This design was run with a modified .lib file in place of the original IHP SG13G2 PDK's. Gate delays, capacitances and power were changed (see the excerpt below), so these are not the results of the original IHP SG13G2. The PDK's .lef, .gds and wire RC files are unchanged.

===== src/rtl/sample_axi_pkg.sv =====
// Shared definitions for the sample-to-AXI writer.
// Holds the sample and sequence widths, the AXI OKAY response code, the
// writer FSM state type, and the helper that packs a ring word.
package sample_axi_pkg;

   localparam int SAMPLE_W = 14;
   localparam int SEQ_W    = 18;
   localparam int WORD_W   = SEQ_W + SAMPLE_W;

   localparam logic [1:0] AXI_RESP_OKAY = 2'b00;

   typedef enum logic [1:0] {
      ST_IDLE = 2'd0,
      ST_XFER = 2'd1,
      ST_RESP = 2'd2
   } wr_state_e;

   // Ring word layout: sequence number in the upper bits, sample in the lower.
   function automatic logic [WORD_W-1:0] pack_word(input logic [SEQ_W-1:0]    seq,
                                                   input logic [SAMPLE_W-1:0] sample);
      return {seq, sample};
   endfunction

endpackage


===== src/rtl/sample_fifo.sv =====
// Synchronous FIFO for packed {seq, sample} words.
// Ports:
//   clk, reset        - clock and synchronous active-high reset (flushes)
//   push, wr_data     - write request and data
//   pop, rd_data      - read request; rd_data shows the head entry
//   full, empty, count - occupancy status
// A push while full is accepted when a pop happens in the same cycle.
module sample_fifo #(
   parameter  int DEPTH = 8,
   parameter  int WIDTH = 32,
   localparam int AW    = $clog2(DEPTH)
) (
   input  logic             clk,
   input  logic             reset,
   input  logic             push,
   input  logic [WIDTH-1:0] wr_data,
   input  logic             pop,
   output logic [WIDTH-1:0] rd_data,
   output logic             full,
   output logic             empty,
   output logic [AW:0]      count
);

   logic [WIDTH-1:0] mem_q [DEPTH];
   logic [AW-1:0]    wr_ptr_q, rd_ptr_q;
   logic [AW:0]      count_q;
   logic             do_push, do_pop;

   assign do_pop  = pop && (count_q != '0);
   assign do_push = push && (!count_q[AW] || do_pop);

   always_ff @(posedge clk) begin
      if (do_push) begin
         mem_q[wr_ptr_q] <= wr_data;
      end
   end

   always_ff @(posedge clk) begin
      if (reset) begin
         wr_ptr_q <= '0;
         rd_ptr_q <= '0;
         count_q  <= '0;
      end else begin
         if (do_push) begin
            wr_ptr_q <= wr_ptr_q + AW'(1);
         end
         if (do_pop) begin
            rd_ptr_q <= rd_ptr_q + AW'(1);
         end
         case ({do_push, do_pop})
            2'b10:   count_q <= count_q + (AW+1)'(1);
            2'b01:   count_q <= count_q - (AW+1)'(1);
            default: count_q <= count_q;
         endcase
      end
   end

   // DEPTH is a power of two, so the count MSB alone marks full.
   assign full    = count_q[AW];
   assign empty   = (count_q == '0);
   assign count   = count_q;
   assign rd_data = mem_q[rd_ptr_q];

endmodule


===== src/rtl/sample_axi_writer.sv =====
// Captures strobed 14-bit samples into a FIFO and writes each one as a
// 32-bit word {seq, sample} over AXI4-Lite into a circular buffer.
// Ports:
//   clock_50, reset                - clock, synchronous active-high reset
//   enable, sample_valid, sample_data - sample capture
//   clear_status                   - clears overflow / bus_error
//   awaddr/awvalid/awready         - AXI write address channel
//   wdata/wstrb/wvalid/wready      - AXI write data channel
//   bresp/bvalid/bready            - AXI write response channel
//   overflow, bus_error, busy      - status
//
// state   | meaning
// --------+----------------------------------------------------------
// ST_IDLE | nothing in flight, waiting for the FIFO to become non-empty
// ST_XFER | awvalid/wvalid raised, each waiting for its own handshake
// ST_RESP | both handshakes done, bready high, waiting for bvalid
module sample_axi_writer
   import sample_axi_pkg::*;
#(
   parameter logic [31:0] BASE_ADDR  = 32'h0000_0000,
   parameter int          RING_WORDS = 1024,
   parameter int          FIFO_DEPTH = 8
) (
   input  logic                clock_50,
   input  logic                reset,
   input  logic                enable,
   input  logic                sample_valid,
   input  logic [SAMPLE_W-1:0] sample_data,
   input  logic                clear_status,
   output logic [31:0]         awaddr,
   output logic                awvalid,
   input  logic                awready,
   output logic [31:0]         wdata,
   output logic [3:0]          wstrb,
   output logic                wvalid,
   input  logic                wready,
   input  logic [1:0]          bresp,
   input  logic                bvalid,
   output logic                bready,
   output logic                overflow,
   output logic                bus_error,
   output logic                busy
);

   localparam int IDX_W = $clog2(RING_WORDS);
   localparam int CNT_W = $clog2(FIFO_DEPTH) + 1;

   wr_state_e         state_q, state_d;
   logic [IDX_W-1:0]  idx_q, idx_d;
   logic [SEQ_W-1:0]  seq_q, seq_d;
   logic [31:0]       awaddr_q, awaddr_d;
   logic [31:0]       wdata_q, wdata_d;
   logic              awvalid_q, awvalid_d;
   logic              wvalid_q, wvalid_d;
   logic              bready_q, bready_d;
   logic              overflow_q, overflow_d;
   logic              bus_error_q, bus_error_d;
   logic              busy_q, busy_d;

   logic              fifo_push, fifo_pop, fifo_full, fifo_empty;
   logic [WORD_W-1:0] fifo_rd_data;
   logic [CNT_W-1:0]  fifo_count, fifo_count_nxt;
   logic              sample_in, sample_drop, bus_err_set;

   function automatic logic [31:0] ring_addr(input logic [IDX_W-1:0] idx);
      return BASE_ADDR + {{(30-IDX_W){1'b0}}, idx, 2'b00};
   endfunction

   sample_fifo #(
      .DEPTH (FIFO_DEPTH),
      .WIDTH (WORD_W)
   ) u_fifo (
      .clk     (clock_50),
      .reset   (reset),
      .push    (fifo_push),
      .wr_data (pack_word(seq_q, sample_data)),
      .pop     (fifo_pop),
      .rd_data (fifo_rd_data),
      .full    (fifo_full),
      .empty   (fifo_empty),
      .count   (fifo_count)
   );

   // A full FIFO still takes the sample if the FSM pops the head this cycle.
   assign sample_in   = sample_valid && enable;
   assign fifo_push   = sample_in && (!fifo_full || fifo_pop);
   assign sample_drop = sample_in && fifo_full && !fifo_pop;

   always_comb begin
      state_d     = state_q;
      idx_d       = idx_q;
      awaddr_d    = awaddr_q;
      wdata_d     = wdata_q;
      awvalid_d   = awvalid_q;
      wvalid_d    = wvalid_q;
      bready_d    = bready_q;
      fifo_pop    = 1'b0;
      bus_err_set = 1'b0;

      case (state_q)
         ST_IDLE: begin
            if (!fifo_empty) begin
               fifo_pop  = 1'b1;
               awaddr_d  = ring_addr(idx_q);
               wdata_d   = fifo_rd_data;
               awvalid_d = 1'b1;
               wvalid_d  = 1'b1;
               state_d   = ST_XFER;
            end
         end
         ST_XFER: begin
            if (awvalid_q && awready) begin
               awvalid_d = 1'b0;
            end
            if (wvalid_q && wready) begin
               wvalid_d = 1'b0;
            end
            if (!awvalid_d && !wvalid_d) begin
               bready_d = 1'b1;
               state_d  = ST_RESP;
            end
         end
         ST_RESP: begin
            if (bvalid) begin
               bus_err_set = (bresp != AXI_RESP_OKAY);
               // The slot is consumed even on an error response.
               idx_d    = idx_q + IDX_W'(1);
               bready_d = 1'b0;
               if (!fifo_empty) begin
                  fifo_pop  = 1'b1;
                  awaddr_d  = ring_addr(idx_d);
                  wdata_d   = fifo_rd_data;
                  awvalid_d = 1'b1;
                  wvalid_d  = 1'b1;
                  state_d   = ST_XFER;
               end else begin
                  state_d = ST_IDLE;
               end
            end
         end
         default: state_d = ST_IDLE;
      endcase
   end

   assign seq_d          = fifo_push ? seq_q + SEQ_W'(1) : seq_q;
   assign fifo_count_nxt = fifo_count + CNT_W'(fifo_push) - CNT_W'(fifo_pop);
   assign busy_d         = (state_d != ST_IDLE) || (fifo_count_nxt != '0);

   // Set events take priority over a simultaneous clear.
   assign overflow_d  = sample_drop | (overflow_q & ~clear_status);
   assign bus_error_d = bus_err_set | (bus_error_q & ~clear_status);

   always_ff @(posedge clock_50) begin
      if (reset) begin
         state_q     <= ST_IDLE;
         idx_q       <= '0;
         seq_q       <= '0;
         awaddr_q    <= BASE_ADDR;
         wdata_q     <= '0;
         awvalid_q   <= 1'b0;
         wvalid_q    <= 1'b0;
         bready_q    <= 1'b0;
         overflow_q  <= 1'b0;
         bus_error_q <= 1'b0;
         busy_q      <= 1'b0;
      end else begin
         state_q     <= state_d;
         idx_q       <= idx_d;
         seq_q       <= seq_d;
         awaddr_q    <= awaddr_d;
         wdata_q     <= wdata_d;
         awvalid_q   <= awvalid_d;
         wvalid_q    <= wvalid_d;
         bready_q    <= bready_d;
         overflow_q  <= overflow_d;
         bus_error_q <= bus_error_d;
         busy_q      <= busy_d;
      end
   end

   assign awaddr    = awaddr_q;
   assign awvalid   = awvalid_q;
   assign wdata     = wdata_q;
   assign wstrb     = 4'hF;
   assign wvalid    = wvalid_q;
   assign bready    = bready_q;
   assign overflow  = overflow_q;
   assign bus_error = bus_error_q;
   assign busy      = busy_q;

endmodule


===== config.mk =====
export PLATFORM = ihp-sg13g2
export DESIGN_NAME = sample_axi_writer
export DESIGN_NICKNAME = d
export VERILOG_FILES = /design/src/rtl/sample_axi_pkg.sv /design/src/rtl/sample_fifo.sv /design/src/rtl/sample_axi_writer.sv
export SDC_FILE = /design/constraint.sdc
export NUM_CORES = 1
export LEC_CHECK = 0
export BUFFER_PORTS_ARGS = -buffer_cell sg13g2_buf_2
export CAP_MARGIN = 0
export CORE_MARGIN = 22
export CORE_UTILIZATION = 50
export CTS_BUF_LIST = sg13g2_buf_2 sg13g2_buf_4 sg13g2_buf_8
export CTS_CLUSTER_DIAMETER = 60
export DETAILED_ROUTE_END_ITERATION = 10
export LIB_FILES = /design/modified/sg13g2_stdcell_typ_1p20V_25C.lib
export PLACE_DENSITY_LB_ADDON = 0.12
export SLEW_MARGIN = 20
export SYNTH_ARGS = -nofsm -noshare
export SYNTH_HDL_FRONTEND = slang
export SYNTH_SLANG_ARGS = --single-unit

===== constraint.sdc =====
create_clock -name clock_50 -period 1.5 [get_ports clock_50]
set_input_delay 0.3 -clock clock_50 [delete_from_list [all_inputs] [get_ports clock_50]]
set_output_delay 0.3 -clock clock_50 [all_outputs]
set_load 0.03 [all_outputs]

===== ihp-sg13g2_excerpts/config.mk =====
# Some lines of ihp-sg13g2/config.mk
# A value set with ?= is a default, which the design's own settings replace.
export DONT_USE_CELLS += \
sg13g2_lgcp_1 \
sg13g2_sighold \
sg13g2_slgcp_1 \
sg13g2_dfrbp_2
export MIN_ROUTING_LAYER    ?= Metal2
export MAX_ROUTING_LAYER    ?= Metal5

===== ihp-sg13g2_excerpts/tech.lef =====
# Some lines of ihp-sg13g2/lef/sg13g2_tech.lef
LAYER Metal2
  TYPE ROUTING ;
  DIRECTION VERTICAL ;
  PITCH 0.48 ;
  WIDTH 0.20 ;
END Metal2
LAYER Metal3
  TYPE ROUTING ;
  DIRECTION HORIZONTAL ;
  PITCH 0.42 ;
  WIDTH 0.20 ;
END Metal3
LAYER Metal4
  TYPE ROUTING ;
  DIRECTION VERTICAL ;
  PITCH 0.48 ;
  WIDTH 0.20 ;
END Metal4
LAYER Metal5
  TYPE ROUTING ;
  DIRECTION HORIZONTAL ;
  PITCH 0.42 ;
  WIDTH 0.20 ;
END Metal5
# Some lines of ihp-sg13g2/lef/sg13g2_stdcell.lef
SITE CoreSite
  CLASS CORE ;
  SIZE 0.48 BY 3.78 ;
END CoreSite

===== ihp-sg13g2_excerpts/setRC.tcl =====
# Some lines of ihp-sg13g2/setRC.tcl
# Resistance in kohm and capacitance in pF, per um of wire. Final timing uses extracted values instead.
set_layer_rc -layer Metal2 -resistance 2.53519E-03 -capacitance 1.69121E-04
set_layer_rc -layer Metal3 -resistance 1.54329E-03 -capacitance 1.82832E-04
set_layer_rc -layer Metal4 -resistance 6.31424E-04 -capacitance 1.66454E-04
set_layer_rc -layer Metal5 -resistance 6.84051E-04 -capacitance 8.57431E-05
set_wire_rc -signal -resistance 2.07259E-03 -capacitance 1.73072E-04
set_wire_rc -clock -resistance 2.48603E-03 -capacitance 1.44812E-04

===== ihp-sg13g2_excerpts/modified/cells.lib =====
/* Modified .lib (not the original IHP SG13G2 values) */
/* Excerpt of the modified library that the flow read. It holds, for a selection of cell families,
   the type with the most instances after synthesis of run 1. Some cells of the worst setup path
   after layout of run 1 are included. Some of that path's arcs have their delay table, with only
   the index points near the path's slews and loads. Of an arc's conditions, only those that set its
   delay on the path are kept. Further tables are examples, with their first few index points only.
   Everything else is left out. */
/* /design/modified/sg13g2_stdcell_typ_1p20V_25C.lib (modified) */
library (sg13g2_stdcell_typ_1p20V_25C) {
  delay_model : table_lookup;
  capacitive_load_unit (1,pf);
  leakage_power_unit : "1pW";
  time_unit : "1ns";
  voltage_unit : "1V";
  input_threshold_pct_fall : 50;
  input_threshold_pct_rise : 50;
  nom_voltage : 1.2;
  output_threshold_pct_fall : 50;
  output_threshold_pct_rise : 50;
  slew_lower_threshold_pct_fall : 20;
  slew_lower_threshold_pct_rise : 20;
  slew_upper_threshold_pct_fall : 80;
  slew_upper_threshold_pct_rise : 80;
  power_lut_template (POWER_7x7ds1) {
    variable_1 : input_transition_time;
    variable_2 : total_output_net_capacitance;
  }
  lu_table_template (TIMING_DELAY_7x7ds1) {
    variable_1 : input_net_transition;
    variable_2 : total_output_net_capacitance;
  }
  power_lut_template (passive_POWER_7x1ds1) {
    variable_1 : input_transition_time;
  }
  cell (sg13g2_a21oi_1) {
    area : 9.072;
    cell_leakage_power : 225.52;
    pin (Y) {
      direction : "output";
      function : "!((A1*A2)+B1)";
      timing () {
        related_pin : "A1";
        timing_sense : negative_unate;
        timing_type : combinational;
        cell_rise (TIMING_DELAY_7x7ds1) {
          index_1 ("0.0186, 0.0966, 0.174");
          index_2 ("0.001, 0.0234");
          values ( \
            "0.0436265, 0.166194", \
            "0.0675625, 0.196381", \
            "0.080665, 0.22176" \
          );
        }
      }
    }
    pin (A1) {
      direction : "input";
      capacitance : 0.00268239;
      rise_capacitance : 0.00265747;
      fall_capacitance : 0.00270731;
    }
    pin (A2) {
      direction : "input";
      capacitance : 0.00271405;
      rise_capacitance : 0.00275528;
      fall_capacitance : 0.00267281;
    }
    pin (B1) {
      direction : "input";
      capacitance : 0.00256168;
      rise_capacitance : 0.00262443;
      fall_capacitance : 0.00249893;
    }
  }
  cell (sg13g2_and3_1) {
    area : 12.7008;
    cell_leakage_power : 322.656;
    pin (X) {
      direction : "output";
      function : "(A*B*C)";
      timing () {
        related_pin : "A";
        timing_sense : positive_unate;
        timing_type : combinational;
        cell_rise (TIMING_DELAY_7x7ds1) {
          index_1 ("0.0186, 0.0966");
          index_2 ("0.001, 0.0234, 0.039");
          values ( \
            "0.121366, 0.223436, 0.282786", \
            "0.164295, 0.267054, 0.326793" \
          );
        }
      }
    }
    pin (A) {
      direction : "input";
      capacitance : 0.00228215;
      rise_capacitance : 0.00227574;
      fall_capacitance : 0.00228855;
    }
    pin (B) {
      direction : "input";
      capacitance : 0.00226297;
      rise_capacitance : 0.00230088;
      fall_capacitance : 0.00222506;
    }
    pin (C) {
      direction : "input";
      capacitance : 0.00227023;
      rise_capacitance : 0.00231895;
      fall_capacitance : 0.00222151;
    }
  }
  cell (sg13g2_buf_1) {
    area : 7.2576;
    cell_leakage_power : 189.745;
    pin (X) {
      direction : "output";
      function : "A";
      timing () {
        related_pin : "A";
        timing_sense : positive_unate;
        timing_type : combinational;
        cell_fall (TIMING_DELAY_7x7ds1) {
          index_1 ("0.0186, 0.0966");
          index_2 ("0.001, 0.0234");
          values ( \
            "0.0658729, 0.134864", \
            "0.106852, 0.17767" \
          );
        }
      }
    }
    pin (A) {
      direction : "input";
      capacitance : 0.00172018;
      rise_capacitance : 0.00174247;
      fall_capacitance : 0.00169788;
    }
  }
  cell (sg13g2_dfrbpq_1) {
    area : 48.9888;
    cell_leakage_power : 1010.82;
    pin (Q) {
      direction : "output";
      function : "IQ";
    }
    pin (CLK) {
      direction : "input";
      capacitance : 0.00216035;
      rise_capacitance : 0.00231609;
      fall_capacitance : 0.00197865;
      internal_power () {
        rise_power (passive_POWER_7x1ds1) {
          index_1 ("0.0186, 0.0966, 0.174");
          values ( \
            "0.0123724, 0.0119398, 0.0119693" \
          );
        }
      }
    }
    pin (D) {
      direction : "input";
      capacitance : 0.0011073;
      rise_capacitance : 0.00109943;
      fall_capacitance : 0.00111518;
    }
    pin (RESET_B) {
      direction : "input";
      capacitance : 0.00396759;
      rise_capacitance : 0.00397534;
      fall_capacitance : 0.00396114;
    }
    ff (IQ,IQN) {
      clear : "RESET_B'";
      clocked_on : "CLK";
      next_state : "D";
    }
  }
  cell (sg13g2_dfrbpq_2) {
    area : 50.8032;
    pin (Q) {
      direction : "output";
      function : "IQ";
      timing () {
        related_pin : "CLK";
        timing_sense : non_unate;
        timing_type : rising_edge;
        cell_fall (TIMING_DELAY_7x7ds1) {
          index_1 ("0.0186, 0.0966");
          index_2 ("0.001, 0.0468, 0.078");
          values ( \
            "0.240186, 0.330003, 0.380488", \
            "0.294297, 0.384011, 0.43455" \
          );
        }
      }
    }
    pin (CLK) {
      direction : "input";
      capacitance : 0.00216767;
      rise_capacitance : 0.00232367;
      fall_capacitance : 0.00198565;
    }
    pin (D) {
      direction : "input";
      capacitance : 0.00111016;
      rise_capacitance : 0.0011024;
      fall_capacitance : 0.00111793;
    }
    pin (RESET_B) {
      direction : "input";
      capacitance : 0.00400196;
      rise_capacitance : 0.00401004;
      fall_capacitance : 0.00399523;
    }
    ff (IQ,IQN) {
      clear : "RESET_B'";
      clocked_on : "CLK";
      next_state : "D";
    }
  }
  cell (sg13g2_inv_1) {
    area : 5.4432;
    cell_leakage_power : 128.527;
    pin (Y) {
      direction : "output";
      function : "!(A)";
      timing () {
        related_pin : "A";
        timing_sense : negative_unate;
        timing_type : combinational;
        cell_rise (TIMING_DELAY_7x7ds1) {
          index_1 ("0.0186, 0.0966");
          index_2 ("0.001, 0.0234, 0.039");
          values ( \
            "0.0273511, 0.112913, 0.170422", \
            "0.0529784, 0.169414, 0.229215" \
          );
        }
      }
    }
    pin (A) {
      direction : "input";
      capacitance : 0.00220794;
      rise_capacitance : 0.00224778;
      fall_capacitance : 0.0021681;
    }
  }
  cell (sg13g2_mux2_1) {
    area : 18.144;
    cell_leakage_power : 470.507;
    pin (X) {
      direction : "output";
      function : "(!S*A0)+(S*A1)";
      timing () {
        related_pin : "S";
        timing_sense : negative_unate;
        timing_type : combinational;
        when : "(A0 * !A1)";
        cell_fall (TIMING_DELAY_7x7ds1) {
          index_1 ("0.0186, 0.0966, 0.174");
          index_2 ("0.001, 0.0234");
          values ( \
            "0.156626, 0.231293", \
            "0.194351, 0.268937", \
            "0.218391, 0.292843" \
          );
        }
      }
      internal_power () {
        related_pin : "S";
        rise_power (POWER_7x7ds1) {
          index_1 ("0.0186, 0.0966, 0.174");
          index_2 ("0.001, 0.0234");
          values ( \
            "0.00816909, 0.00851163", \
            "0.00808689, 0.00841206", \
            "0.00805881, 0.00832026" \
          );
        }
      }
    }
    pin (A0) {
      direction : "input";
      capacitance : 0.00258591;
      rise_capacitance : 0.0026254;
      fall_capacitance : 0.00254641;
    }
    pin (A1) {
      direction : "input";
      capacitance : 0.00268269;
      rise_capacitance : 0.00272202;
      fall_capacitance : 0.00264336;
    }
    pin (S) {
      direction : "input";
      capacitance : 0.00469679;
      rise_capacitance : 0.00473983;
      fall_capacitance : 0.00465375;
    }
  }
  cell (sg13g2_nand3_1) {
    area : 9.072;
    cell_leakage_power : 203.141;
    pin (Y) {
      direction : "output";
      function : "!(A*B*C)";
    }
    pin (A) {
      direction : "input";
      capacitance : 0.00264939;
      rise_capacitance : 0.00268248;
      fall_capacitance : 0.0026163;
    }
    pin (B) {
      direction : "input";
      capacitance : 0.00276873;
      rise_capacitance : 0.00286572;
      fall_capacitance : 0.00267174;
    }
    pin (C) {
      direction : "input";
      capacitance : 0.00274084;
      rise_capacitance : 0.00285223;
      fall_capacitance : 0.00262944;
    }
  }
  cell (sg13g2_nand3b_1) {
    area : 12.7008;
    pin (Y) {
      direction : "output";
      function : "!(!A_N*B*C)";
      timing () {
        related_pin : "B";
        timing_sense : negative_unate;
        timing_type : combinational;
        cell_rise (TIMING_DELAY_7x7ds1) {
          index_1 ("0.0186, 0.0966");
          index_2 ("0.001, 0.0234");
          values ( \
            "0.0417223, 0.133341", \
            "0.0815632, 0.195354" \
          );
        }
      }
    }
    pin (A_N) {
      direction : "input";
      capacitance : 0.00204476;
      rise_capacitance : 0.00207232;
      fall_capacitance : 0.00201718;
    }
    pin (B) {
      direction : "input";
      capacitance : 0.00273524;
      rise_capacitance : 0.00283249;
      fall_capacitance : 0.00263799;
    }
    pin (C) {
      direction : "input";
      capacitance : 0.00275065;
      rise_capacitance : 0.00286226;
      fall_capacitance : 0.00263905;
    }
  }
  cell (sg13g2_nor2_1) {
    area : 7.2576;
    cell_leakage_power : 137.653;
    pin (Y) {
      direction : "output";
      function : "!(A+B)";
      internal_power () {
        related_pin : "B";
        rise_power (POWER_7x7ds1) {
          index_1 ("0.0186, 0.0966, 0.174");
          index_2 ("0.001, 0.0234");
          values ( \
            "0.00276967, 0.00328771", \
            "0.00266624, 0.00297364", \
            "0.0028573, 0.00294622" \
          );
        }
      }
    }
    pin (A) {
      direction : "input";
      capacitance : 0.00255417;
      rise_capacitance : 0.00253023;
      fall_capacitance : 0.00257811;
    }
    pin (B) {
      direction : "input";
      capacitance : 0.00245201;
      rise_capacitance : 0.00251393;
      fall_capacitance : 0.00239009;
    }
  }
  cell (sg13g2_nor3_2) {
    area : 16.3296;
    pin (Y) {
      direction : "output";
      function : "!(A+B+C)";
      timing () {
        related_pin : "C";
        timing_sense : negative_unate;
        timing_type : combinational;
        cell_rise (TIMING_DELAY_7x7ds1) {
          index_1 ("0.0186, 0.0966");
          index_2 ("0.001, 0.0468, 0.078");
          values ( \
            "0.0537056, 0.29409, 0.45328", \
            "0.0806518, 0.328093, 0.488115" \
          );
        }
      }
    }
    pin (A) {
      direction : "input";
      capacitance : 0.00483814;
      rise_capacitance : 0.00478288;
      fall_capacitance : 0.00489339;
    }
    pin (B) {
      direction : "input";
      capacitance : 0.00483151;
      rise_capacitance : 0.00483013;
      fall_capacitance : 0.00483289;
    }
    pin (C) {
      direction : "input";
      capacitance : 0.00468035;
      rise_capacitance : 0.00482425;
      fall_capacitance : 0.00453645;
    }
  }
  cell (sg13g2_o21ai_1) {
    area : 9.072;
    cell_leakage_power : 189.96;
    pin (Y) {
      direction : "output";
      function : "!((A1+A2)*B1)";
      timing () {
        related_pin : "A1";
        timing_sense : negative_unate;
        timing_type : combinational;
        cell_rise (TIMING_DELAY_7x7ds1) {
          index_1 ("0.0186, 0.0966");
          index_2 ("0.001, 0.0234, 0.039");
          values ( \
            "0.0675099, 0.225863, 0.334294", \
            "0.0963018, 0.258592, 0.367309" \
          );
        }
      }
    }
    pin (A1) {
      direction : "input";
      capacitance : 0.00252866;
      rise_capacitance : 0.00259813;
      fall_capacitance : 0.00245919;
    }
    pin (A2) {
      direction : "input";
      capacitance : 0.00250545;
      rise_capacitance : 0.00264566;
      fall_capacitance : 0.00236525;
    }
    pin (B1) {
      direction : "input";
      capacitance : 0.00240722;
      rise_capacitance : 0.00247472;
      fall_capacitance : 0.00233973;
    }
  }
  cell (sg13g2_or2_1) {
    area : 9.072;
    cell_leakage_power : 216.003;
    pin (X) {
      direction : "output";
      function : "(A+B)";
      timing () {
        related_pin : "A";
        timing_sense : positive_unate;
        timing_type : combinational;
        cell_rise (TIMING_DELAY_7x7ds1) {
          index_1 ("0.0186, 0.0966");
          index_2 ("0.001, 0.0234");
          values ( \
            "0.0518574, 0.112554", \
            "0.086048, 0.147226" \
          );
        }
      }
    }
    pin (A) {
      direction : "input";
      capacitance : 0.0025675;
      rise_capacitance : 0.00255767;
      fall_capacitance : 0.00257732;
    }
    pin (B) {
      direction : "input";
      capacitance : 0.002389;
      rise_capacitance : 0.00244292;
      fall_capacitance : 0.00233508;
    }
  }
  cell (sg13g2_tiehi) {
    area : 7.2576;
    cell_leakage_power : 79.5506;
    pin (L_HI) {
      direction : "output";
      function : "1";
    }
  }
  cell (sg13g2_xnor2_1) {
    area : 14.5152;
    cell_leakage_power : 389.534;
    pin (Y) {
      direction : "output";
      function : "!(A^B)";
      timing () {
        related_pin : "A";
        timing_sense : non_unate;
        timing_type : combinational;
        cell_rise (TIMING_DELAY_7x7ds1) {
          index_1 ("0.0186, 0.0966");
          index_2 ("0.001, 0.0234");
          values ( \
            "0.0669072, 0.22929", \
            "0.100783, 0.268857" \
          );
        }
      }
    }
    pin (A) {
      direction : "input";
      capacitance : 0.00573423;
      rise_capacitance : 0.00576808;
      fall_capacitance : 0.00570037;
    }
    pin (B) {
      direction : "input";
      capacitance : 0.00519008;
      rise_capacitance : 0.0052118;
      fall_capacitance : 0.00516835;
    }
  }
}

(results with the modified .lib)
== Use of the excerpt's cells after synthesis of run 1 ==
Instances and area
  dfrbpq_1: number 347, area of all instances 16999.1 um^2
  mux2_1: number 256, area of all instances 4644.9 um^2
  nor2_1: number 117, area of all instances 849.1 um^2
  buf_1: number 85, area of all instances 616.9 um^2
  o21ai_1: number 52, area of all instances 471.7 um^2
  xnor2_1: number 23, area of all instances 333.8 um^2
  nand3_1: number 20, area of all instances 181.4 um^2
  a21oi_1: number 19, area of all instances 172.4 um^2
  inv_1: number 10, area of all instances 54.4 um^2
  and3_1: number 5, area of all instances 63.5 um^2
  or2_1: number 4, area of all instances 36.3 um^2
  nand3b_1: number 3, area of all instances 38.1 um^2
  tiehi: number 1, area of all instances 7.3 um^2
  other types (22): number 263, area of all instances 4886.1 um^2
  total: number 1205, area of all instances 29355.1 um^2

== Cell delays on the worst setup path of the routed design of run 1 ==
Extracted parasitics: loads include the wires, and delays are computed at the effective capacitance, not at the whole load.
Start of the path
  path type: reg-to-reg
  launch clock arrival: 0.3498 ns
Arcs
  dfrbpq_2: timing arc CLK->Q, transitions rise->fall, input wire delay 0.0000 ns, slew at the input 0.0379 ns, fanout 3, output load 0.0110 pF, cell delay 0.2732 ns
  nand3b_1: timing arc B->Y, transitions fall->rise, input wire delay 0.0002 ns, slew at the input 0.0438 ns, fanout 2, output load 0.0083 pF, cell delay 0.0868 ns
  nand3_1: timing arc A->Y, transitions rise->fall, input wire delay 0.0001 ns, slew at the input 0.0810 ns, fanout 1, output load 0.0114 pF, cell delay 0.1886 ns
  buf_2: timing arc A->X, transitions fall->fall, input wire delay 0.0002 ns, slew at the input 0.1718 ns, fanout 6, output load 0.0299 pF, cell delay 0.2012 ns
  buf_1: timing arc A->X, transitions fall->fall, input wire delay 0.0008 ns, slew at the input 0.0765 ns, fanout 1, output load 0.0086 pF, cell delay 0.1200 ns
  nor3_2: timing arc C->Y, transitions fall->rise, input wire delay 0.0001 ns, slew at the input 0.0459 ns, fanout 2, output load 0.0206 pF, cell delay 0.1670 ns
  buf_8: timing arc A->X, transitions rise->rise, input wire delay 0.0004 ns, slew at the input 0.1948 ns, fanout 4, output load 0.0683 pF, cell delay 0.1880 ns
  buf_16: timing arc A->X, transitions rise->rise, input wire delay 0.0006 ns, slew at the input 0.0645 ns, fanout 5, output load 0.0442 pF, cell delay 0.1083 ns
  mux2_1: timing arc S->X, transitions rise->fall, input wire delay 0.0002 ns, slew at the input 0.0331 ns, fanout 1, output load 0.0042 pF, cell delay 0.1744 ns
End of the path
  data arrival time: 1.8598 ns
  required time: 1.6766 ns
  path slack: -0.1832 ns

(results with the modified .lib)
==> results of run 1 <==
## kinds of logic after synthesis
kind of cell	after synthesis
simple gates	252
flops	347
other cells	2
mux	320
xor+xnor	43
compound gates	76
buf+inv	165
## flip-flops by register name, indices dropped and copies added (netlist names), 2 cells and up, named ones only
signal,flops
idx_q,10
u_fifo.mem_q,256
awaddr,10
wdata,32
u_fifo.count,4
u_fifo.rd_ptr_q,3
state_q,2
seq_q,18
u_fifo.wr_ptr_q,3
## layer usage
metal | routed length [um] | vias up | track usage
Metal5 | 0 | - | 0
Metal3 | 22800 | 78 | 0.132
Metal4 | 607 | 0 | 0
Metal1 | - | 5422 | -
Metal2 | 27600 | 4433 | 0.199
## synthesized netlist by cell type, drive strengths merged
library cell  number  area (um^2)
or4                2         29.0
nand3b             3         38.1
buf              155         1720
nor2b              5         49.0
dfrbpq           347        17000
nand2b             4         36.3
and2               5         45.4
and3               5         63.5
nand4             11          120
or2                4         36.3
a22oi              2         21.7
nor2             117          849
tielo              1         7.26
or3                1         12.7
mux2             256         4640
xnor2             23          334
nand3             20          181
nor4               8         98.0
inv               10         54.4
and4               2         29.0
o21ai             52          472
nand2             21          163
xor2              20          290
tiehi              1         7.26
nor3              44          399
a21o               1         12.7
a21oi             19          172
mux4              64         2440
a221oi             2         29.0
## layout make-up
type	count	share of cell area
clock buffer	60	0.0377
clock inverter	10	0.00155
inverter	10	0.00145
multi-input combinational	691	0.295
sequential	347	0.453
tie	373	0.0721
timing repair buffer	330	0.139
## final timing paths
check,cells past startpoint,startpoint,to,slack [ns]
max,8,u_fifo.count[3]$_SDFFE_PP0P_,u_fifo.mem_q[4][30]$_DFFE_PP_,-0.18
min,4,clear_status,overflow$_SDFF_PP0_,0.23
max reg2reg,8,u_fifo.count[3]$_SDFFE_PP0P_,u_fifo.mem_q[4][30]$_DFFE_PP_,-0.18
min reg2reg,2,overflow$_SDFF_PP0_,overflow$_SDFF_PP0_,0.42
## critical path, stage by stage, from the launching register on
cell and delay, ns:
dfrbpq_2 0.27, nand3b_1 0.09, nand3_1 0.19, buf_2 0.20, buf_1 0.12, nor3_2 0.17
buf_8 0.19, buf_16 0.11, mux2_1 0.17
## power by group
part / internal (mW) / total [mW] / switching [mW]
logic: 1.28 / 2.36 / 1.08
clock network: 3.30 / 5.31 / 2.00
registers: 14.9 / 15.2 / 0.220
## what timing repair did
action                                  in CTS  in global routing
pin swaps                                   71                 30
endpoints found under the setup margin     309                326
gates resized for setup                    267                 87
setup buffers                               28                 25
==> flow_summary_export.csv, run 1 <==
group,metric,value,unit
worst_setup_path,crit_fanout,6,
global_routing,grt.total_usage,0.0810,
timing,fin_crit_sh,1.12,
clocking,clock-root-buffer,"buf_8",
run,max_cap_viol_count,0,
power_and_ir_drop,leakagePower,2340,nW
global_routing,antenna_found_initial,0,
worst_setup_path,cp.arrival,1.86,ns
worst_hold_path,min_path_type,"in -> reg",
timing,setup_viol,263,
synthesis,ys_types,35,
worst_setup_path,cp-start-kind,"flip-flop",
route,via_per_inst,5.45,
timing,timing.hold.ws,0.227,ns
outcome,violations,"setup timing",
route,wl_per_cell,28.0,um
route,routed_wirelength,51.0,mm
synthesis,yosysWarnings,1,
route,dr.pass1.iters,4,
finish,multiInputGateArea,11100,um^2
timing,slew_violations,0,
worst_setup_path,crit_path_end_kind,"flip-flop",
synthesis,synth_comb_area_leader,"multiplexers",
timing,drv_fanout,0,
die,start_util,0.510,
synthesis,yosys.area_share.simple,0.0732,
finish,nNetsFinal,1832,
finish,drive_gt1_frac,0.210,
global_routing,overflow,0,
power_and_ir_drop,p_per_area,608,nW/um^2
synthesis,synth_mux_area_frac,0.241,
clocking,clk-insertion-delay-late,0.36,ns
timing,skew,0.00826,ns
route,via_count,9933,
worst_setup_path,path_class,"reg -> reg",
global_routing,grt_max_degree,9,
die,tap_cells,0,
clocking,cts_sinks,347,
timing,worstMarginPinSlew,0.327,ns
placed_design,io_buffers,71,
timing,finalCriticalPeriod,1.68,ns
synthesis,synth_seq_cells,347,
placed_design,place_inst,1705,
finish,area_delta_synth_final,27.9,%
power_and_ir_drop,power,22.8,mW
synthesis,synth_xor_area_frac,0.0213,
placed_design,dp_hpwl,36.8,mm
global_routing,grt_pass1_vias,10805,
synthesis,syn_inst,1205,
synthesis,seq_area_frac_synth,0.579,
global_routing,grt_pass1_wl,77.9,mm
timing,max_freq,594,MHz
die,core_area,57600,um^2
route,drtAntennaViolNets,0,
synthesis,synth-compound-area-share,0.0241,
finish,final_cell_mix,"351 x tiehi, 345 x dfrbpq_1, 256 x mux2_1",
finish,fin_util,0.652,
power_and_ir_drop,ir_drop,0.0149,V
route,drc,0,
placed_design,pre_cts_ws,-0.507,ns
clocking,cts_buffer_depth,3,
timing,timing.setup.tns,-23.84,ns
finish,antenna_cells,0,
timing,max-slew-margin-rel,0.870,
route,first_iter_violations,379,
timing,grt_setup_unrepaired,"yes",
timing,fin_ws,-0.183,ns
clocking,cts_made_buffers,55,
die,die_area,82000,um^2
outcome,status,"complete, but fails checks",
finish,regArea,17000,um^2
die,rows,63,
die,die_w,286,um
clocking,cts_hold_buf,0,
synthesis,synth_area,29400,um^2
die,pin_count,98,
finish,stdcell_count,1821,
finish,final_cell_area,37500,um^2
placed_design,dpl_cell_area,32700,um^2
finish,final_common_cell,"tiehi",
finish,fillers,2621,
clocking,cts_tree,"built",
clocking,clk_pin_slew,0.04,ns
clocking,cts_htree_levels,3,
placed_design,gp_congestion,0.494,
synthesis,synth.avg_cell_area,24.4,um^2
timing,hold_viol_final,0,
worst_setup_path,worstPathRequired,1.68,ns
die,die_y,286,um
No activity file was read; power rests on OpenSTA's default activity.
==> run 2: changes to the inputs <==
--- a/config.mk
+++ b/config.mk
@@ -5,6 +5,7 @@
 export SDC_FILE = /design/constraint.sdc
 export NUM_CORES = 1
 export LEC_CHECK = 0
+export ABC_AREA = 1
 export BUFFER_PORTS_ARGS = -buffer_cell sg13g2_buf_2
 export CAP_MARGIN = 0
 export CORE_MARGIN = 22
@@ -13,6 +14,7 @@
 export CTS_CLUSTER_DIAMETER = 60
 export DETAILED_ROUTE_END_ITERATION = 10
 export LIB_FILES = /design/modified/sg13g2_stdcell_typ_1p20V_25C.lib
+export MAX_ROUTING_LAYER = Metal4
 export PLACE_DENSITY_LB_ADDON = 0.12
 export SLEW_MARGIN = 20
 export SYNTH_ARGS = -nofsm -noshare
(results with the modified .lib)
==> run 2 against run 1 <==
Compared with the run above: the flow still finishes with violations (setup timing); clock skew rose by 0.0077 ns; design area rose by 7.2%; register-to-register slack got worse by 0.32 ns; worst hold slack got worse by 0.0065 ns; largest cell class unchanged; count of clock-buffer cells in the layout fell by 1; via count rose by 34%; synthesized area rose by 1.4%; synthesized cell count rose by 47%; sequential power rose by 4%; flip-flop and latch count did not move; non-clock buffer count rose by 133; clock power barely moved.
==> flow_summary_export.csv, run 2 <==
group,metric,value,unit
synthesis,synth_mux_area_frac,0.0512,
synthesis,yosys-top-cells-area,"dfrbpq_1 57%, a21oi_1 10%, o21ai_1 7.7%",
power_and_ir_drop,p_per_area,690,nW/um^2
placed_design,dp_hpwl,43.4,mm
worst_setup_path,path_depth,11,
synthesis,yosysMostFrequentCell,"dfrbpq_1",
worst_setup_path,max_stage_delay,0.28,ns
finish,fillers,2712,
timing,hold_viol_final,0,
worst_setup_path,worstPathRequired,1.68,ns
timing,worstMarginPinSlew,0.328,ns
finish,top_register,"u_fifo.mem_q",
route,first_iter_violations,690,
outcome,status,"complete, but fails checks",
global_routing,grt_max_degree,9,
timing,fin_ws,-0.501,ns
finish,largest_reg_flops,256,
power_and_ir_drop,leakagePower,2290,nW
finish,final_common_cell,"tiehi",
synthesis,synth_comb_area_leader,"compound AO/OA/AOI/OAI gates",
placed_design,pre_cts_ws,-0.608,ns
clocking,clk-insertion-delay-late,0.36,ns
worst_setup_path,cp-start-kind,"flip-flop",
timing,timing.hold.ws,0.221,ns
die,die_y,288,um
die,core_area,59000,um^2
global_routing,grt_pass1_vias,13804,
global_routing,grt_pass1_wl,92.8,mm
worst_hold_path,hold_depth,4,
synthesis,synthTopCellsByCount,"347 x dfrbpq_1, 333 x a21oi_1, 254 x o21ai_1, 219 x nor2_1, 177 x inv_1",
route,via_count,13356,
worst_setup_path,path_class,"reg -> reg",
synthesis,synth.avg_cell_area,16.7,um^2
worst_setup_path,cp.arrival,2.18,ns
timing,setup_viol,282,
worst_setup_path,r2r_cells,11,
worst_setup_path,crit_top_cell,"nand3_1",
route,dr.pass1.iters,4,
die,tap_cells,0,
synthesis,ys_types,35,
timing,slew_violations,0,
power_and_ir_drop,ir_drop,0.00833,V
finish,multiInputGateArea,11100,um^2
outcome,violations,"setup timing",
clocking,cts_buffer_depth,3,
worst_setup_path,path_buf_inv,3,
synthesis,yosys.area_share.simple,0.0903,
finish,regArea,17000,um^2
route,wl_per_cell,24.1,um
route,routed_wirelength,60.4,mm
synthesis,yosysTopAreaCellShare,0.571,
worst_setup_path,reg2reg_from,"seq_q[1]$_SDFFE_PP0P_",
placed_design,io_buffers,71,
clocking,cts_hold_buf,0,
timing,max_freq,500,MHz
worst_setup_path,r2r-end,"seq_q[17]$_SDFFE_PP0P_",
worst_setup_path,reg2reg_setup_slack,-0.50,ns
worst_setup_path,cpLargestDelayFamily,"simple AND/OR/NAND/NOR gates",
global_routing,grt.total_usage,0.131,
die,die_area,82900,um^2
synthesis,syn_inst,1777,
die,start_util,0.504,
route,drtAntennaViolNets,0,
route,drc,0,
clocking,cts_htree_levels,3,
power_and_ir_drop,power,27.8,mW
synthesis,synthFlopType,"dfrbpq_1",
finish,nNetsFinal,2511,
worst_hold_path,min_path_type,"in -> reg",
clocking,clock-root-buffer,"buf_8",
synthesis,synth_top_area_cell,"dfrbpq_1",
clocking,cts_tree,"built",
synthesis,yosysWarnings,1,
timing,fin_crit_sh,1.33,
worst_setup_path,cp-endpoint,"seq_q[17]$_SDFFE_PP0P_",
finish,final_cell_mix,"351 x tiehi, 339 x dfrbpq_1, 305 x a21oi_1",
timing,timing.setup.tns,-75.48,ns
synthesis,synth_xor_area_frac,0.00537,
worst_setup_path,worstSetupStartpoint,"seq_q[1]$_SDFFE_PP0P_",
run,max_cap_viol_count,0,
die,pin_count,98,
clocking,cts_sinks,347,
clocking,cts_made_buffers,56,
timing,skew,0.0160,ns
worst_setup_path,critPathSlowestCell,"dfrbpq_2",
finish,drive_gt1_frac,0.216,
timing,max-slew-margin-rel,0.869,
finish,area_delta_synth_final,35.3,%
die,die_w,288,um
die,rows,64,
timing,drv_fanout,0,
synthesis,synth-compound-area-share,0.199,
worst_setup_path,crit_fanout,3,
worst_setup_path,crit_path_cell_trace,"nand2_2 > inv_4 > nand3_1 > nor4_2 > nand3_1 > buf_2 > nor4_2 > nand3_1 > buf_1 > nor3_2 > nor3_2",
finish,antenna_cells,0,
synthesis,synth_area,29800,um^2
placed_design,gp_congestion,0.558,
global_routing,antenna_found_initial,0,
finish,fin_util,0.683,
timing,finalCriticalPeriod,2.00,ns
timing,grt_setup_unrepaired,"yes",
route,via_per_inst,5.34,
synthesis,seq_area_frac_synth,0.571,
global_routing,overflow,0,
synthesis,synth_seq_cells,347,
clocking,clk_pin_slew,0.04,ns
worst_setup_path,crit_path_end_kind,"flip-flop",
==> run 2: changes by cell type after synthesis, sizes merged, moves of 12 or more <==
| cell | before | now |
|---|---|---|
| nor2 | 117 | 220 |
| a21o | 1 | 44 |
| xnor2 | 23 | 6 |
| nand3 | 20 | 4 |
| buf | 155 | 182 |
| o21ai | 52 | 254 |
| mux2 | 256 | 84 |
| inv | 10 | 178 |
| a21oi | 19 | 333 |
| xor2 | 20 | 5 |
| and2 | 5 | 34 |
| nand2 | 21 | 33 |
| nor3 | 44 | 27 |
| mux4 | 64 | 0 |
==> run 2: timing repair <==
item / in CTS / in global routing
endpoints found under the setup margin: 303 / 341
resized for setup: 417 / 97
endpoints found under the hold margin: 0 / 0
pin swaps: 30 / 14
setup buffers: 53 / 15
==> run 2: logic make-up after synthesis <==
group           Yosys count
simple gates            338
mux                      84
compound gates          635
xor+xnor                 11
buf+inv                 360
flops                   347
other cells               2
==> run 2: metrics by stage <==
step / instances / area [um^2]
2_1_floorplan: 2148 / 32600
5_1_grt: 2500 / 40300
3_3_place_gp: 2365 / 34300
6_report: 2500 / 40300
3_5_place_dp: 2365 / 34300
4_1_cts: 2487 / 39500
==> run 2: worst min-delay path, stage by stage <==
cell and delay [ns]:
buf_2 0.06, inv_1 0.06, a22oi_1 0.07, nor2_1 0.04
==> run 2: how the worst min path moves through the flow <==
stage / to / slack, ns / from
after floorplan: flip-flop / 0.34 / u_fifo.rd_ptr_q[2]$_SDFFE_PP0P_
after global placement: u_fifo.rd_ptr_q[2]$_SDFFE_PP0P_ / 0.36 / u_fifo.rd_ptr_q[2]$_SDFFE_PP0P_
after detailed placement: flip-flop / 0.36 / u_fifo.rd_ptr_q[2]$_SDFFE_PP0P_
after CTS: bus_error$_SDFF_PP0_ / 0.18 / clear_status
after global routing: bus_error$_SDFF_PP0_ / 0.18 / clear_status
final: bus_error$_SDFF_PP0_ / 0.22 / clear_status
==> run 2: per-layer routing <==
| layer | part of all wire | vias up | wire length, um | GRT usage |
|---|---|---|---|---|
| Metal5 | 0 | - | 0 | - |
| Metal3 | 0.43 | 262 | 25900 | 0.151 |
| Metal4 | 0.029 | 0 | 1730 | 0.00358 |
| Metal2 | 0.54 | 5866 | 32700 | 0.233 |
| Metal1 | - | 7228 | - | - |
==> run 2: area by class of cell <==
cell class,instances,area share
clock buffers,59,0.0346
flip-flops and latches,347,0.423
tie cells,373,0.0672
repair buffers,463,0.174
inverters,178,0.0253
multi-input cells,1068,0.275
clock inverters,12,0.00207
==> run 2: report_power, final <==
part	switching, mW	internal [mW]
Combinational	3.32	3.38
Sequential	0.275	15.5
Clock	2.04	3.27
==> run 3: changes to the inputs <==
--- a/config.mk
+++ b/config.mk
@@ -16,6 +16,7 @@
 export LIB_FILES = /design/modified/sg13g2_stdcell_typ_1p20V_25C.lib
 export MAX_ROUTING_LAYER = Metal4
 export PLACE_DENSITY_LB_ADDON = 0.12
+export SETUP_SLACK_MARGIN = 0.5
 export SLEW_MARGIN = 20
 export SYNTH_ARGS = -nofsm -noshare
 export SYNTH_HDL_FRONTEND = slang
(results with the modified .lib)
==> run 3 against run 2 <==
Compared with the run above: worst setup slack got worse by 0.067 ns; the flow still finishes with violations (setup timing); non-clock buffer count is 83 higher; register-to-register slack worse by 0.07 ns; worst hold slack gained 0.0030 ns; global-route usage rose by 0.090 points; clock skew rose by 0.0017 ns.
==> flow_summary_export.csv, run 3 (synthesis results as in run 2) <==
group,metric,value,unit
outcome,violations,"setup timing",
worst_hold_path,hold-path-endpoint,"u_fifo.mem_q[5][3]$_DFFE_PP_",
route,wl_per_cell,25.9,um
worst_hold_path,min_path_type,"in -> reg",
route,routed_wirelength,66.7,mm
timing,fin_ws,-0.568,ns
clocking,cts_made_buffers,54,
finish,top_register,"u_fifo.mem_q",
route,dr.pass1.iters,4,
route,drtAntennaViolNets,0,
outcome,status,"complete, but fails checks",
run,max_cap_viol_count,0,
route,first_iter_violations,757,
finish,nNetsFinal,2592,
worst_setup_path,reg2reg_from,"state_q[1]$_SDFF_PP0_",
placed_design,gp_congestion,0.561,
worst_setup_path,crit_path_end_kind,"flip-flop",
global_routing,grt_pass1_vias,14068,
power_and_ir_drop,p_seq_frac,0.528,
power_and_ir_drop,p_int,24.1,mW
finish,fin_util,0.747,
die,die_w,288,um
die,rows,64,
worst_setup_path,r2r-end,"u_fifo.mem_q[6][4]$_DFFE_PP_",
finish,stdcell_count,2576,
route,metal4_length,2.85,mm
clocking,cts_tree,"built",
worst_setup_path,cp.arrival,2.25,ns
clocking,cts_hold_buf,0,
clocking,cts_htree_levels,3,
die,tap_cells,0,
finish,antenna_cells,0,
timing,hold_viol_final,0,
timing,max-slew-margin-rel,0.864,
route,via_count,14131,
clocking,clk-insertion-delay-late,0.37,ns
worst_setup_path,worstPathRequired,1.69,ns
global_routing,antenna_found_initial,0,
timing,grt_setup_unrepaired,"yes",
die,pin_count,98,
timing,fin_crit_sh,1.38,
worst_setup_path,reg2reg_setup_slack,-0.57,ns
timing,skew,0.0177,ns
finish,largest_reg_flops,256,
timing,drv_fanout,0,
timing,worstMarginPinSlew,0.340,ns
die,core_area,59000,um^2
global_routing,grt_pass1_wl,93.9,mm
power_and_ir_drop,leakagePower,2160,nW
timing,slew_violations,0,
timing,setup_viol,290,
power_and_ir_drop,ir_drop,0.0173,V
clocking,cts_buffer_depth,3,
finish,final_common_cell,"tiehi",
placed_design,place_inst,2352,
global_routing,grt.total_usage,0.132,
route,via_per_inst,5.49,
worst_setup_path,path_class,"reg -> reg",
worst_hold_path,hold_depth,3,
route,drc,0,
placed_design,dp_hpwl,44.5,mm
route,wl_metal2,37.0,mm
finish,final_cell_mix,"351 x tiehi, 290 x dfrbpq_1, 256 x a21oi_1",
timing,max_freq,484,MHz
power_and_ir_drop,p_clk_frac,0.173,
power_and_ir_drop,combinationalPowerShare,0.299,
finish,drive_gt1_frac,0.304,
global_routing,overflow,0,
worst_setup_path,crit_fanout,8,
die,die_y,288,um
power_and_ir_drop,switching_share,0.204,
power_and_ir_drop,p_sw,6.18,mW
worst_hold_path,holdCritStartpoint,"sample_data[3]",
power_and_ir_drop,p_per_area,687,nW/um^2
finish,area_delta_synth_final,48.1,%
worst_setup_path,cp-start-kind,"flip-flop",
die,start_util,0.504,
route,metal3_length,26.8,mm
global_routing,grt_max_degree,9,
clocking,cts_sinks,347,
clocking,clock-root-buffer,"buf_8",
die,die_area,82900,um^2
clocking,clk_pin_slew,0.04,ns
worst_setup_path,r2r_cells,13,
timing,finalCriticalPeriod,2.07,ns
placed_design,io_buffers,71,
==> run 3: changes by cell type in the layout (fill, tap and decap cells not counted), sizes merged <==
cell | before | now
inv | 190 | 184
buf | 522 | 604
==> run 3: what timing repair did <==
action,CTS,global route
pin swaps,49,36
setup buffers,118,42
resized for setup,483,281
setup endpoints to repair,394,395
==> run 3: how the worst max path moves through the flow <==
stage,from,end,depth (start not counted)
floorplan,seq_q[1]$_SDFFE_PP0P_,seq_q[16]$_SDFFE_PP0P_,10
global placement,bvalid,u_fifo.mem_q[2][11]$_DFFE_PP_,12
detailed placement,bvalid,u_fifo.mem_q[2][1]$_DFFE_PP_,12
CTS,seq_q[3]$_SDFFE_PP0P_,seq_q[16]$_SDFFE_PP0P_,12
global route,state_q[0]$_SDFF_PP0_,seq_q[15]$_SDFFE_PP0P_,12
finish,state_q[1]$_SDFF_PP0_,u_fifo.mem_q[6][4]$_DFFE_PP_,13
==> run 3: area by class of cell <==
type	instances	area, um^2
Multi-Input combinational cell	1068	11700
Fill cell	2361	14900
Clock inverter	6	39.9
Sequential cell	347	17100
Timing Repair Buffer	546	10100
Tie cell	373	2710
Inverter	178	1100
Clock buffer	58	1370
==> run 3: metal layers <==
layer | GRT usage | vias up | share of wire
Metal1 | - | 7390 | -
Metal4 | 0.00426 | 0 | 0.043
Metal2 | 0.238 | 6347 | 0.56
Metal3 | 0.149 | 394 | 0.40
Metal5 | - | - | 0
==> run 3: power by group through the flow <==
stage               clock (mW)  combinational, mW  sequential, mW
floorplan                    0               3.51            16.2
global placement             0               5.02            15.9
detailed placement           0               5.12            16.0
CTS                       5.24               8.06            15.9
global route              5.60               9.69            16.0
finish                    5.25               9.05            16.0
==> run 3: metrics by stage <==
| step | worst slack [ns] | cell area (um^2) | power [mW] | hold WS, ns | TNS [ns] |
|---|---|---|---|---|---|
| 2_1_floorplan | -0.340 | 35400 | 19.8 | 0.337 | -1.63 |
| 3_3_place_gp | -0.509 | 35000 | 21.0 | 0.354 | -104.11 |
| 3_5_place_dp | -0.583 | 35000 | 21.1 | 0.367 | -118.90 |
| 4_1_cts | -0.335 | 40700 | 29.2 | 0.198 | -57.11 |
| 5_1_grt | -0.653 | 44100 | 31.3 | 0.186 | -135.43 |
| 6_report | -0.568 | 44100 | 30.3 | 0.224 | -106.57 |
==> run 3: critical path, cell delays in order, from the launching register on <==
cell	delay (ns)
dfrbpq_2	0.27
a21oi_2	0.08
o21ai_1	0.13
buf_2	0.18
buf_1	0.13
buf_8	0.11
buf_16	0.09
nor2_2	0.11
buf_1	0.16
nand2_2	0.13
buf_2	0.16
buf_8	0.11
buf_16	0.10
mux2_1	0.16
